The PDK used here is IHP SG13G2 with a modified .lib file: the timing, capacitance and power values were changed, while the .lef, .gds and wire RC files are unchanged. All results below are for the modified .lib, and differ from what the original PDK gives.

===== config.mk =====
export PLATFORM = ihp-sg13g2
export DESIGN_NAME = store_queue_unit
export DESIGN_NICKNAME = d
export VERILOG_FILES = /design/src/rtl/store_queue_unit.sv
export SDC_FILE = /design/constraint.sdc
export NUM_CORES = 2
export LEC_CHECK = 0
export BUFFER_PORTS_ARGS = -buffer_cell sg13g2_buf_2
export CORE_UTILIZATION = 50
export CTS_CLUSTER_SIZE = 8
export DETAILED_ROUTE_END_ITERATION = 10
export HOLD_SLACK_MARGIN = 0.02
export LIB_FILES = /design/modified/sg13g2_stdcell_typ_1p20V_25C.lib
export PLACE_DENSITY = 0.77
export SLEW_MARGIN = 40
export SYNTH_ARGS = -nofsm -noshare
export SYNTH_HDL_FRONTEND = slang
export SYNTH_SLANG_ARGS = --single-unit

===== constraint.sdc =====
create_clock -name clock -period 13.27 [get_ports clock]
set_input_delay 2.654 -clock clock [delete_from_list [all_inputs] [get_ports clock]]
set_output_delay 2.654 -clock clock [all_outputs]
set_load 0.05 [all_outputs]

===== src/rtl/store_queue_unit.sv =====
// Circular store queue: in-order allocate, out-of-order resolve, in-order commit and drain.
// Optional store-to-load forwarding is built only when STORE_QUEUE_FWD_EN is defined.
module store_queue_unit #(
  parameter int unsigned SQ_SIZE = 8,
  parameter int unsigned IDX_W   = 3,
  parameter int unsigned XLEN    = 32,
  parameter int unsigned CW      = 2
) (
  input  logic                       clock,
  input  logic                       reset,
  input  logic                       id_sq_packet,
  output logic                       almost_full,
  input  logic [IDX_W+2*XLEN+4:0]    rs_sq_packet,
  input  logic [$clog2(CW+1)-1:0]    num_commit_insns,
  output logic [$clog2(CW+1)-1:0]    num_sent_insns,
  output logic [2*XLEN+4:0]          sq_dcache_packet,
  input  logic                       dcache_accept,
  output logic [IDX_W-1:0]           head,
  output logic [IDX_W-1:0]           tail,
  output logic                       tail_ready,
  input  logic [XLEN-1:0]            addr,
  input  logic [IDX_W-1:0]           tail_store,
  input  logic [3:0]                 load_byte_info,
  output logic [XLEN-1:0]            value,
  output logic [3:0]                 fwd_valid
);

  localparam int unsigned CntW = IDX_W + 1;
  localparam int unsigned SentW = $clog2(CW + 1);
  localparam logic [CntW-1:0] FullCount = CntW'(SQ_SIZE);
  localparam logic [CntW-1:0] AfCount = CntW'(SQ_SIZE - 1);

  logic [SQ_SIZE-1:0] ready_q;
  logic [XLEN-1:0]    addr_q [SQ_SIZE];
  logic [XLEN-1:0]    data_q [SQ_SIZE];
  logic [3:0]         mask_q [SQ_SIZE];
  logic [IDX_W-1:0]   head_q, tail_q;
  logic [CntW-1:0]    count_q, count_d;
  logic [CntW-1:0]    ccount_q, ccount_d;

  logic               rs_valid;
  logic [IDX_W-1:0]   rs_idx;
  logic [XLEN-1:0]    rs_addr, rs_data;
  logic [3:0]         rs_mask;

  logic [SQ_SIZE-1:0] occ;
  logic [IDX_W-1:0]   off;
  logic               alloc, rs_ok, dc_valid, drain;

  assign rs_valid = rs_sq_packet[IDX_W+2*XLEN+4];
  assign rs_idx   = rs_sq_packet[IDX_W+2*XLEN+3 -: IDX_W];
  assign rs_addr  = rs_sq_packet[2*XLEN+3 -: XLEN];
  assign rs_data  = rs_sq_packet[XLEN+3 -: XLEN];
  assign rs_mask  = rs_sq_packet[3:0];

  // An entry is occupied when its distance from head is below the count.
  always_comb begin
    occ = '0;
    off = '0;
    for (int i = 0; i < SQ_SIZE; i++) begin
      off    = IDX_W'(i) - head_q;
      occ[i] = {1'b0, off} < count_q;
    end
  end

  assign tail_ready  = &(ready_q | ~occ);
  assign almost_full = count_q >= AfCount;
  assign head        = head_q;
  assign tail        = tail_q;

  assign alloc    = id_sq_packet && (count_q != FullCount);
  assign rs_ok    = rs_valid && occ[rs_idx];
  assign dc_valid = (count_q != '0) && (ccount_q != '0) && ready_q[head_q];
  assign drain    = dc_valid && dcache_accept;

  assign sq_dcache_packet = {dc_valid, addr_q[head_q], data_q[head_q], mask_q[head_q]};
  assign num_sent_insns   = SentW'(drain);

  assign count_d  = count_q + CntW'(alloc) - CntW'(drain);
  assign ccount_d = ccount_q + CntW'(num_commit_insns) - CntW'(drain);

  always_ff @(posedge clock or posedge reset) begin
    if (reset) begin
      head_q   <= '0;
      tail_q   <= '0;
      count_q  <= '0;
      ccount_q <= '0;
      ready_q  <= '0;
      for (int i = 0; i < SQ_SIZE; i++) begin
        addr_q[i] <= '0;
        data_q[i] <= '0;
        mask_q[i] <= '0;
      end
    end else begin
      if (alloc) begin
        ready_q[tail_q] <= 1'b0;
        addr_q[tail_q]  <= '0;
        data_q[tail_q]  <= '0;
        mask_q[tail_q]  <= '0;
        tail_q          <= tail_q + 1'b1;
      end
      if (rs_ok) begin
        ready_q[rs_idx] <= 1'b1;
        addr_q[rs_idx]  <= rs_addr;
        data_q[rs_idx]  <= rs_data;
        mask_q[rs_idx]  <= rs_mask;
      end
      // Drain clear comes last so it wins over a late execute write to head.
      if (drain) begin
        ready_q[head_q] <= 1'b0;
        addr_q[head_q]  <= '0;
        data_q[head_q]  <= '0;
        mask_q[head_q]  <= '0;
        head_q          <= head_q + 1'b1;
      end
      count_q  <= count_d;
      ccount_q <= ccount_d;
    end
  end

`ifdef STORE_QUEUE_FWD_EN
  logic [IDX_W-1:0] fwd_lim;
  logic [IDX_W-1:0] fwd_idx;

  // Walk oldest to youngest so the youngest older match overwrites earlier ones.
  always_comb begin
    value     = '0;
    fwd_valid = '0;
    fwd_idx   = '0;
    fwd_lim   = tail_store - head_q - 1'b1;
    for (int k = 0; k < SQ_SIZE; k++) begin
      fwd_idx = head_q + IDX_W'(k);
      if ((CntW'(k) < count_q) && (IDX_W'(k) <= fwd_lim) && ready_q[fwd_idx] &&
          (addr_q[fwd_idx] == addr)) begin
        for (int b = 0; b < 4; b++) begin
          if (load_byte_info[b] && mask_q[fwd_idx][b]) begin
            value[8*b +: 8] = data_q[fwd_idx][8*b +: 8];
            fwd_valid[b]    = 1'b1;
          end
        end
      end
    end
  end
`else
  logic unused_fwd;
  assign unused_fwd = ^{addr, tail_store, load_byte_info};
  assign value      = '0;
  assign fwd_valid  = '0;
`endif

endmodule


===== ihp-sg13g2_excerpts/config.mk =====
# Some lines of ihp-sg13g2/config.mk
# The design's config.mk overrides what is set with ?=.
export DONT_USE_CELLS += \
sg13g2_lgcp_1 \
sg13g2_sighold \
sg13g2_slgcp_1 \
sg13g2_dfrbp_2
export MIN_ROUTING_LAYER    ?= Metal2
export MAX_ROUTING_LAYER    ?= Metal5

===== ihp-sg13g2_excerpts/tech.lef =====
# Some lines of ihp-sg13g2/lef/sg13g2_tech.lef
LAYER Metal1
  TYPE ROUTING ;
  DIRECTION HORIZONTAL ;
  PITCH 0.42 ;
  WIDTH 0.16 ;
END Metal1
LAYER Metal2
  TYPE ROUTING ;
  DIRECTION VERTICAL ;
  PITCH 0.48 ;
  WIDTH 0.20 ;
END Metal2
LAYER Metal3
  TYPE ROUTING ;
  DIRECTION HORIZONTAL ;
  PITCH 0.42 ;
  WIDTH 0.20 ;
END Metal3
LAYER Metal4
  TYPE ROUTING ;
  DIRECTION VERTICAL ;
  PITCH 0.48 ;
  WIDTH 0.20 ;
END Metal4
LAYER Metal5
  TYPE ROUTING ;
  DIRECTION HORIZONTAL ;
  PITCH 0.42 ;
  WIDTH 0.20 ;
END Metal5
# Some lines of ihp-sg13g2/lef/sg13g2_stdcell.lef
SITE CoreSite
  CLASS CORE ;
  SIZE 0.48 BY 3.78 ;
END CoreSite

===== ihp-sg13g2_excerpts/setRC.tcl =====
# Some lines of ihp-sg13g2/setRC.tcl
# kohm/um and pF/um, for estimates until the routed wires are extracted.
set_layer_rc -layer Metal2 -resistance 2.53519E-03 -capacitance 1.69121E-04
set_layer_rc -layer Metal3 -resistance 1.54329E-03 -capacitance 1.82832E-04
set_layer_rc -layer Metal4 -resistance 6.31424E-04 -capacitance 1.66454E-04
set_layer_rc -layer Metal5 -resistance 6.84051E-04 -capacitance 8.57431E-05
set_wire_rc -signal -resistance 2.07259E-03 -capacitance 1.73072E-04
set_wire_rc -clock -resistance 2.48603E-03 -capacitance 1.44812E-04

===== ihp-sg13g2_excerpts/modified/cells.lib =====
/* modified .lib: these are not the original PDK's values */
/* Excerpt of the modified library that the flow read. Cells: for some kinds of gate, the type with
   the most total area after synthesis. It also covers part of the worst setup path after layout.
   Delay tables are given for some arcs of that path, cut to the rows and columns near its slews and
   loads. Further tables are examples, with their first few index points only. Other cells,
   attributes and tables are omitted. */
/* /design/modified/sg13g2_stdcell_typ_1p20V_25C.lib (modified) */
library (sg13g2_stdcell_typ_1p20V_25C) {
  delay_model : table_lookup;
  capacitive_load_unit (1,pf);
  leakage_power_unit : "1pW";
  time_unit : "1ns";
  voltage_unit : "1V";
  nom_voltage : 1.2;
  power_lut_template (POWER_7x7ds1) {
    variable_1 : input_transition_time;
    variable_2 : total_output_net_capacitance;
  }
  lu_table_template (TIMING_DELAY_7x7ds1) {
    variable_1 : input_net_transition;
    variable_2 : total_output_net_capacitance;
  }
  power_lut_template (passive_POWER_7x1ds1) {
    variable_1 : input_transition_time;
  }
  cell (sg13g2_a21oi_1) {
    area : 9.072;
    cell_leakage_power : 60.6728;
    pin (Y) {
      direction : "output";
      function : "!((A1*A2)+B1)";
      timing () {
        related_pin : "A1";
        timing_sense : negative_unate;
        timing_type : combinational;
        cell_rise (TIMING_DELAY_7x7ds1) {
          index_1 ("0.0186, 0.0966");
          index_2 ("0.001, 0.0234");
          values ( \
            "0.0281461, 0.107222", \
            "0.0435887, 0.126697" \
          );
        }
      }
    }
    pin (A1) {
      direction : "input";
      capacitance : 0.00262211;
    }
    pin (A2) {
      direction : "input";
      capacitance : 0.00265306;
    }
    pin (B1) {
      direction : "input";
      capacitance : 0.00250411;
    }
  }
  cell (sg13g2_and2_1) {
    area : 9.072;
    cell_leakage_power : 107.336;
    pin (X) {
      direction : "output";
      function : "(A*B)";
      timing () {
        related_pin : "A";
        timing_sense : positive_unate;
        timing_type : combinational;
        cell_rise (TIMING_DELAY_7x7ds1) {
          index_1 ("0.0186, 0.0966");
          index_2 ("0.001, 0.0234");
          values ( \
            "0.0629826, 0.128328", \
            "0.0935628, 0.159833" \
          );
        }
      }
      internal_power () {
        related_pin : "B";
        rise_power (POWER_7x7ds1) {
          index_1 ("0.0186, 0.0966");
          index_2 ("0.001, 0.0234");
          values ( \
            "0.00778735, 0.00818844", \
            "0.00754167, 0.00790071" \
          );
        }
      }
    }
    pin (A) {
      direction : "input";
      capacitance : 0.00287309;
    }
    pin (B) {
      direction : "input";
      capacitance : 0.00286582;
    }
  }
  cell (sg13g2_buf_1) {
    area : 7.2576;
    cell_leakage_power : 90.4599;
    pin (X) {
      direction : "output";
      function : "A";
    }
    pin (A) {
      direction : "input";
      capacitance : 0.00199178;
    }
  }
  cell (sg13g2_buf_2) {
    area : 9.072;
    pin (X) {
      direction : "output";
      function : "A";
      timing () {
        related_pin : "A";
        timing_sense : positive_unate;
        timing_type : combinational;
        cell_rise (TIMING_DELAY_7x7ds1) {
          index_1 ("0.0186, 0.0966, 0.174");
          index_2 ("0.001, 0.0468, 0.078");
          values ( \
            "0.045976, 0.103486, 0.139373", \
            "0.0766769, 0.135073, 0.170921", \
            "0.0965411, 0.156152, 0.192055" \
          );
        }
      }
    }
    pin (A) {
      direction : "input";
      capacitance : 0.00230495;
    }
  }
  cell (sg13g2_dfrbpq_1) {
    area : 48.9888;
    cell_leakage_power : 229.732;
    pin (Q) {
      direction : "output";
      function : "IQ";
      timing () {
        related_pin : "CLK";
        timing_sense : non_unate;
        timing_type : rising_edge;
        cell_rise (TIMING_DELAY_7x7ds1) {
          index_1 ("0.0186, 0.0966");
          index_2 ("0.001, 0.0234, 0.039");
          values ( \
            "0.12505, 0.177245, 0.211898", \
            "0.155106, 0.207762, 0.242507" \
          );
        }
      }
    }
    pin (CLK) {
      direction : "input";
      capacitance : 0.00282507;
      internal_power () {
        rise_power (passive_POWER_7x1ds1) {
          index_1 ("0.0186, 0.0966");
          values ( \
            "0.0117096, 0.0113001" \
          );
        }
      }
    }
    pin (D) {
      direction : "input";
      capacitance : 0.00144801;
    }
    pin (RESET_B) {
      direction : "input";
      capacitance : 0.00518839;
    }
    ff (IQ,IQN) {
      clear : "RESET_B'";
      clocked_on : "CLK";
      next_state : "D";
    }
  }
  cell (sg13g2_inv_1) {
    area : 5.4432;
    cell_leakage_power : 45.9923;
    pin (Y) {
      direction : "output";
      function : "!(A)";
    }
    pin (A) {
      direction : "input";
      capacitance : 0.00275275;
    }
  }
  cell (sg13g2_inv_2) {
    area : 7.2576;
    pin (Y) {
      direction : "output";
      function : "!(A)";
      timing () {
        related_pin : "A";
        timing_sense : negative_unate;
        timing_type : combinational;
        cell_rise (TIMING_DELAY_7x7ds1) {
          index_1 ("0.0966, 0.174, 0.3294");
          index_2 ("0.001, 0.0468");
          values ( \
            "0.0360199, 0.135586", \
            "0.0442194, 0.171312", \
            "0.0540075, 0.226933" \
          );
        }
      }
    }
    pin (A) {
      direction : "input";
      capacitance : 0.00544788;
    }
  }
  cell (sg13g2_mux2_1) {
    area : 18.144;
    cell_leakage_power : 211.852;
    pin (X) {
      direction : "output";
      function : "(!S*A0)+(S*A1)";
      timing () {
        related_pin : "A0";
        timing_sense : positive_unate;
        timing_type : combinational;
        cell_rise (TIMING_DELAY_7x7ds1) {
          index_1 ("0.0186, 0.0966");
          index_2 ("0.001, 0.0234, 0.039");
          values ( \
            "0.0800954, 0.151691, 0.196694", \
            "0.1161, 0.188033, 0.233133" \
          );
        }
      }
      internal_power () {
        related_pin : "S";
        rise_power (POWER_7x7ds1) {
          index_1 ("0.0186, 0.0966");
          index_2 ("0.001, 0.0234");
          values ( \
            "0.00662604, 0.00690388", \
            "0.00655936, 0.00682311" \
          );
        }
      }
    }
    pin (A0) {
      direction : "input";
      capacitance : 0.0035313;
    }
    pin (A1) {
      direction : "input";
      capacitance : 0.00366345;
    }
    pin (S) {
      direction : "input";
      capacitance : 0.00641389;
    }
  }
  cell (sg13g2_nand3_1) {
    area : 9.072;
    cell_leakage_power : 36.6176;
    pin (Y) {
      direction : "output";
      function : "!(A*B*C)";
      timing () {
        related_pin : "A";
        timing_sense : negative_unate;
        timing_type : combinational;
        cell_fall (TIMING_DELAY_7x7ds1) {
          index_1 ("0.0186, 0.0966");
          index_2 ("0.001, 0.0234, 0.039");
          values ( \
            "0.0320686, 0.131577, 0.199513", \
            "0.050677, 0.158469, 0.226792" \
          );
        }
      }
    }
    pin (A) {
      direction : "input";
      capacitance : 0.00290857;
    }
    pin (B) {
      direction : "input";
      capacitance : 0.00303958;
    }
    pin (C) {
      direction : "input";
      capacitance : 0.00300896;
    }
  }
  cell (sg13g2_nor2_1) {
    area : 7.2576;
    cell_leakage_power : 68.8265;
    pin (Y) {
      direction : "output";
      function : "!(A+B)";
      timing () {
        related_pin : "A";
        timing_sense : negative_unate;
        timing_type : combinational;
        cell_rise (TIMING_DELAY_7x7ds1) {
          index_1 ("0.0186, 0.0966, 0.174");
          index_2 ("0.001, 0.0234");
          values ( \
            "0.0440453, 0.181563", \
            "0.0688911, 0.214242", \
            "0.0823914, 0.242756" \
          );
        }
      }
    }
    pin (A) {
      direction : "input";
      capacitance : 0.00364882;
    }
    pin (B) {
      direction : "input";
      capacitance : 0.00350287;
    }
  }
  cell (sg13g2_o21ai_1) {
    area : 9.072;
    cell_leakage_power : 105.111;
    pin (Y) {
      direction : "output";
      function : "!((A1+A2)*B1)";
      timing () {
        related_pin : "A1";
        timing_sense : negative_unate;
        timing_type : combinational;
        cell_rise (TIMING_DELAY_7x7ds1) {
          index_1 ("0.0186, 0.0966, 0.174");
          index_2 ("0.001, 0.0234");
          values ( \
            "0.0487943, 0.163248", \
            "0.0696043, 0.186903", \
            "0.0831353, 0.207148" \
          );
        }
      }
    }
    pin (A1) {
      direction : "input";
      capacitance : 0.00370871;
    }
    pin (A2) {
      direction : "input";
      capacitance : 0.00367466;
    }
    pin (B1) {
      direction : "input";
      capacitance : 0.00353059;
    }
  }
  cell (sg13g2_or2_1) {
    area : 9.072;
    cell_leakage_power : 49.4048;
    pin (X) {
      direction : "output";
      function : "(A+B)";
      timing () {
        related_pin : "A";
        timing_sense : positive_unate;
        timing_type : combinational;
        cell_rise (TIMING_DELAY_7x7ds1) {
          index_1 ("0.0186, 0.0966");
          index_2 ("0.001, 0.0234, 0.039");
          values ( \
            "0.0580577, 0.126011, 0.170747", \
            "0.0963363, 0.164829, 0.209619" \
          );
        }
      }
    }
    pin (A) {
      direction : "input";
      capacitance : 0.00283906;
    }
    pin (B) {
      direction : "input";
      capacitance : 0.00264169;
    }
  }
  cell (sg13g2_tielo) {
    area : 7.2576;
    cell_leakage_power : 30.6594;
    pin (L_LO) {
      direction : "output";
      function : "0";
    }
  }
  cell (sg13g2_xnor2_1) {
    area : 14.5152;
    cell_leakage_power : 146.075;
    pin (Y) {
      direction : "output";
      function : "!(A^B)";
      timing () {
        related_pin : "A";
        timing_sense : non_unate;
        timing_type : combinational;
        cell_rise (TIMING_DELAY_7x7ds1) {
          index_1 ("0.0186, 0.0966");
          index_2 ("0.001, 0.0234, 0.039");
          values ( \
            "0.0310058, 0.106257, 0.157518", \
            "0.0467045, 0.124592, 0.176061" \
          );
        }
      }
    }
    pin (A) {
      direction : "input";
      capacitance : 0.00522826;
    }
    pin (B) {
      direction : "input";
      capacitance : 0.00473213;
    }
  }
}

Results with the modified .lib:
# Word level (Yosys, flattened, before mapping)
# Cells that the tools add are included.
# word_totals
register_bits,566
input_bits,117
elab_cells,145
output_inout_bits,115
# classes
add_sub_neg,14
mux,46
n_reduce_logical,14
bitwise,20
order_cmp,21
eq_ne,1
# op_table
op,count
$mux 256,6
$and 256x256->256,4
$bwmux 256,2
$not 256->256,2
$mux 32,10
$demux 32 s3,3
$bmux 32 s3,2
$and 32x32->32,2
$not 32->32,2
$demux 4 s3,3
$bwmux 32,1
$lt 3x4->1,8
$mux 8,3
$not 8->8,3
$mux 4,5
$and 8x8->8,2
$or 8x8->8,2
$bmux 4 s3,1
$ge 4x4->1 const B,3
$lt 3x4->1 const B,3
$lt 4x1->1 const B,3
$not 3->4,3
$sub 3x3->3 const A,4
$logic_and 1x1->1,11
14 further kinds,28

# Logic depth before layout (Yosys ltp)
# depth
depth_word,12
ltp_mapped,15

# Least setup slack after synthesis
# No wires, ideal clock.
# synth_path
path_kind,input to output
start,in dcache_accept
end,out num_sent_insns[0]
path_buffers,2
required_ps,10616
cell_stages,4
t_arrival_ps,3020
path_slack_ps,7596
path_cell_list,nand3_1 -> buf_4 -> inv_2 -> buf_1
# synth_between
elab_chain_len,1
# synth_lines
element,line,source
start: declaration,17,"input logic dcache_accept,"
$logic_and 1x1->1,74,assign drain = dc_valid && dcache_accept;
end: declaration,15,"output logic [$clog2(CW+1)-1:0] num_sent_insns,"
# No other way between the ends.

# Final worst setup path
# Ends and elaborated chain as after synthesis.

# Use of the excerpt's cells after synthesis
# synth_cell_usage
cell_type,count,area_um2
dfrbpq_1,566,27727.7
mux2_1,341,6187.1
and2_1,283,2567.4
nand3_1,280,2540.2
nor2_1,296,2148.2
buf_1,196,1422.5
a21oi_1,156,1415.2
o21ai_1,151,1369.9
or2_1,142,1288.2
buf_2,92,834.6
inv_1,75,408.2
xnor2_1,12,174.2
inv_2,4,29.0
tielo,1,7.3
other types (20),458,9438.3
total,3053,57558.0

# Cell delays on the worst setup path of the routed design
# Loads are pin plus wire capacitance. Wire resistance can move a delay away from a plain table lookup.
# layout_path_start
path_kind,input to output
input_arrival_ns,2.6540
# layout_path_arcs
cell_type,pins,edge_in_out,input_wire_delay_ns,input_slew_ns,load_cap_pF,cell_delay_ns,t_out_ns
buf_2,A to X,rise to rise,0.0001,0.0001,0.0244,0.0676,2.7216
nand3_1,A to Y,rise to fall,0.0010,0.0481,0.0159,0.1072,2.8299
inv_2,A to Y,fall to rise,0.0004,0.1117,0.0051,0.0470,2.8772
buf_2,A to X,rise to rise,0.0000,0.0367,0.0554,0.1199,2.9972
# layout_capture
t_arrival_ns,2.9984
required_ns,10.6160
path_slack_ns,7.6176

Results with the modified .lib:
==> out/results.txt <==
Final setup vio count -> 0
Yosys top cell by area -> dfrbpq_1
Share of cells above drive strength 1 -> 7.54%
Final Max Tran Viols -> 0
CP Launch Type -> primary input
Post-CTS Setup Repair Bufs -> 0
Worst R2R Path Depth -> 16
Crit path DAT -> 3.00 ns
Reg area -> 0.0277 mm²
Most used cell, CP -> buf_2
Psw -> 2.21 mW
Yosys reg bits -> 566
RSZ-0062 raised after global routing -> false
Initial DRC Count -> 1628
Crit-path max FO -> 3
Violated checks -> max-fanout violations
Grt total ovfl -> 0
Final period util -> 42.6%
Std-Cell Rows -> 89
CTS H-tree lvls -> 4
Cell with the most instances after synthesis -> dfrbpq_1
Max IR drop VDD -> 0.00138 V
# port buffers -> 155
Cts repair resizes -> 0
Gpl congestion -> 0.490
Setup crit end -> num_sent_insns[0]
Root buffer cell -> buf_16
Routed len/inst -> 36.1 µm
Placed standard-cell area -> 0.0590 mm²
CP Capture Type -> output port
Layout area overhead -> 10.1%
Post-Route Utilization -> 55.6%
Post-synthesis sequential area ratio -> 48.2%
Tap Cells -> 0
CORE AREA -> 0.114 mm²
WS Path Type -> primary input to output port
Post-synth top cells -> dfrbpq_1, mux2_1, nor2_1
Nets -> 3583
Worst path required time -> 10.62 ns
Io pins -> 232
FF-to-FF End -> addr_q[201]
Die height -> 374 µm
TritonCTS Sinks -> 566
CP cell instances -> buf_2, nand3_1, inv_2, buf_2
Starting density of the core -> 50.5%
Max stage delay cell, worst path -> buf_2
Largest cells by area after synthesis -> dfrbpq_1, mux2_1, mux4_1
Die area -> 0.140 mm²
CTS Buf Count -> 88
Final hold vios -> 0
Post-Synthesis Cells -> 3053
Hpwl dp -> 96600 µm
Die X -> 374 µm
First-pass GRT wire length -> 188000 µm
Worst slew margin -> 67.2%
Type of the worst min-delay path -> register to register
Synth Flop Type -> dfrbpq_1
Drt drc -> 0
Internal power -> 5.19 mW
FF-to-FF Start -> head[1]
CTS hold repair buffers -> 0
Worst slew pin tran -> 0.823 ns
Simple-gate share of the synthesized area -> 18.8%
Routed Antenna Nets -> 0
R2r setup slk -> 10.14 ns
Critical path depth -> 4
Largest net degree at the start of global routing -> 17
CTS tree -> done
Hold slack -> 0.205 ns
Avg Inst Size Synth -> 18.9 µm²
Clock share of power -> 16.0%
Pins over their fanout limit -> 1
Initial antenna violation count -> 1
Clock tree buffer depth -> 3
Final Cell Area -> 0.0634 mm²
Yosys cell types -> 34
Total track usage -> 11.5%
Xor/xnor share of the synthesized area -> 0.429%
Post-synthesis mux area share -> 19.9%
Crit path from -> dcache_accept
Pleak -> 2020 nW
Vias in the first global route -> 24827
# fillers -> 5871
Crit path largest cell delay -> 0.12 ns
Pwr dens -> 117 mW/mm²
Area fraction of the dominant cell type after synthesis -> 48.2%
Mapped Area -> 0.0576 mm²
Compound-Gate Fraction of Synth Area -> 5.15%
Multi-input gate area -> 0.0255 mm²
Clk slew on worst S/H paths -> 0.02 ns
CP bufs+invs -> 3
Pre-Repair DR Iteration Count -> 5
Max Cap Viol -> 0
Post-layout min period -> 5.65 ns
ANT cells -> 0
Post-Route WL -> 125000 µm
Crit path max-delay family -> buffers and inverters
Comb pwr share -> 31.6%
Post-DR vias/cell -> 7.01
Vias post-DR -> 24366
Skew-Pair Late Insertion Delay -> 0.26 ns
Setup tns final -> 0 ns
Largest family of logic cells by synthesized area -> multiplexers
Fmax -> 177 MHz
YS warnings -> 1
Seq pwr share -> 52.5%
Worst Skew -> 0.00796 ns
Status -> complete, but fails checks
Sw frac -> 29.9%
cell families (layout without fill, tap and decap cells):
group | count (synthesis) | after routing
flops | 566 | 566
mux | 479 | 479
compound gates | 321 | 321
simple gates | 1218 | 1218
buf+inv | 451 | 836
other cells | 1 | 37
xor+xnor | 17 | 17
registers in the layout (all words and copies together) (netlist names):
signal	flops
addr_q	256
ccount_q	4
count_q	4
data_q	256
head	3
mask_q	32
ready_q	8
tail	3
final cells by class:
| type | count | area share (%) |
|---|---|---|
| flip-flops and latches | 566 | 43.7 |
| multi-input cells | 2035 | 40.2 |
| repair buffers | 659 | 7.99 |
| clock buffers | 97 | 6.94 |
| inverters | 79 | 0.690 |
| tie cells | 37 | 0.424 |
| clock inverters | 1 | 0.0114 |
power groups by stage:
stage | Clock [mW] | Sequential (mW) | Combinational [mW]
final | 1.18 | 3.88 | 2.34
after global routing | 1.24 | 3.93 | 2.52
after CTS | 1.18 | 3.88 | 2.34
after detailed placement | 0 | 3.89 | 2.33
after global placement | 0 | 3.88 | 2.28
after floorplan | 0 | 3.90 | 1.83
metrics by stage:
| step | total power, mW | cells | setup WS, ns |
|---|---|---|---|
| 6_report | 7.40 | 3474 | 7.62 |
| 5_1_grt | 7.70 | 3474 | 7.59 |
| 4_1_cts | 7.40 | 3474 | 7.61 |
| 3_5_place_dp | 6.22 | 3376 | 7.60 |
| 3_3_place_gp | 6.16 | 3376 | 7.59 |
| 2_1_floorplan | 5.72 | 3089 | 0.418 |
layout by cell type (no fill, tap or decap), types with 23 or more instances in the layout:
master,count
nand3_1,280
tielo,37
nor2_1,296
and2_1,283
inv_1,75
buf_1,504
mux4_1,138
a21oi_1,156
buf_16,97
or2_1,142
o21ai_1,151
nand4_1,145
mux2_1,341
dfrbpq_1,566
buf_2,155
nand2_1,23
worst min path at each step:
stage,from,endpoint,slack [ns],cells past startpoint
3_5_place_dp,ccount_q[3],ccount_q[3],0.21,1
3_3_place_gp,ccount_q[3],ccount_q[3],0.20,1
4_1_cts,ccount_q[3],ccount_q[3],0.21,1
6_report,ccount_q[3],ccount_q[3],0.20,1
2_1_floorplan,ccount_q[3],ccount_q[3],0.19,1
5_1_grt,ccount_q[3],ccount_q[3],0.21,1
routing by layer:
layer | vias to the layer above | share of wire, % | routed length [µm] | global-route usage, %
Metal4 | 9 | 3.8 | 4700 | 0.204
Metal5 | - | 0.075 | 94 | 0
Metal2 | 11593 | 52 | 64800 | 28.1
Metal3 | 716 | 44 | 55800 | 18.4
Metal1 | 12048 | - | - | -
(Power assumes the default switching activity.)
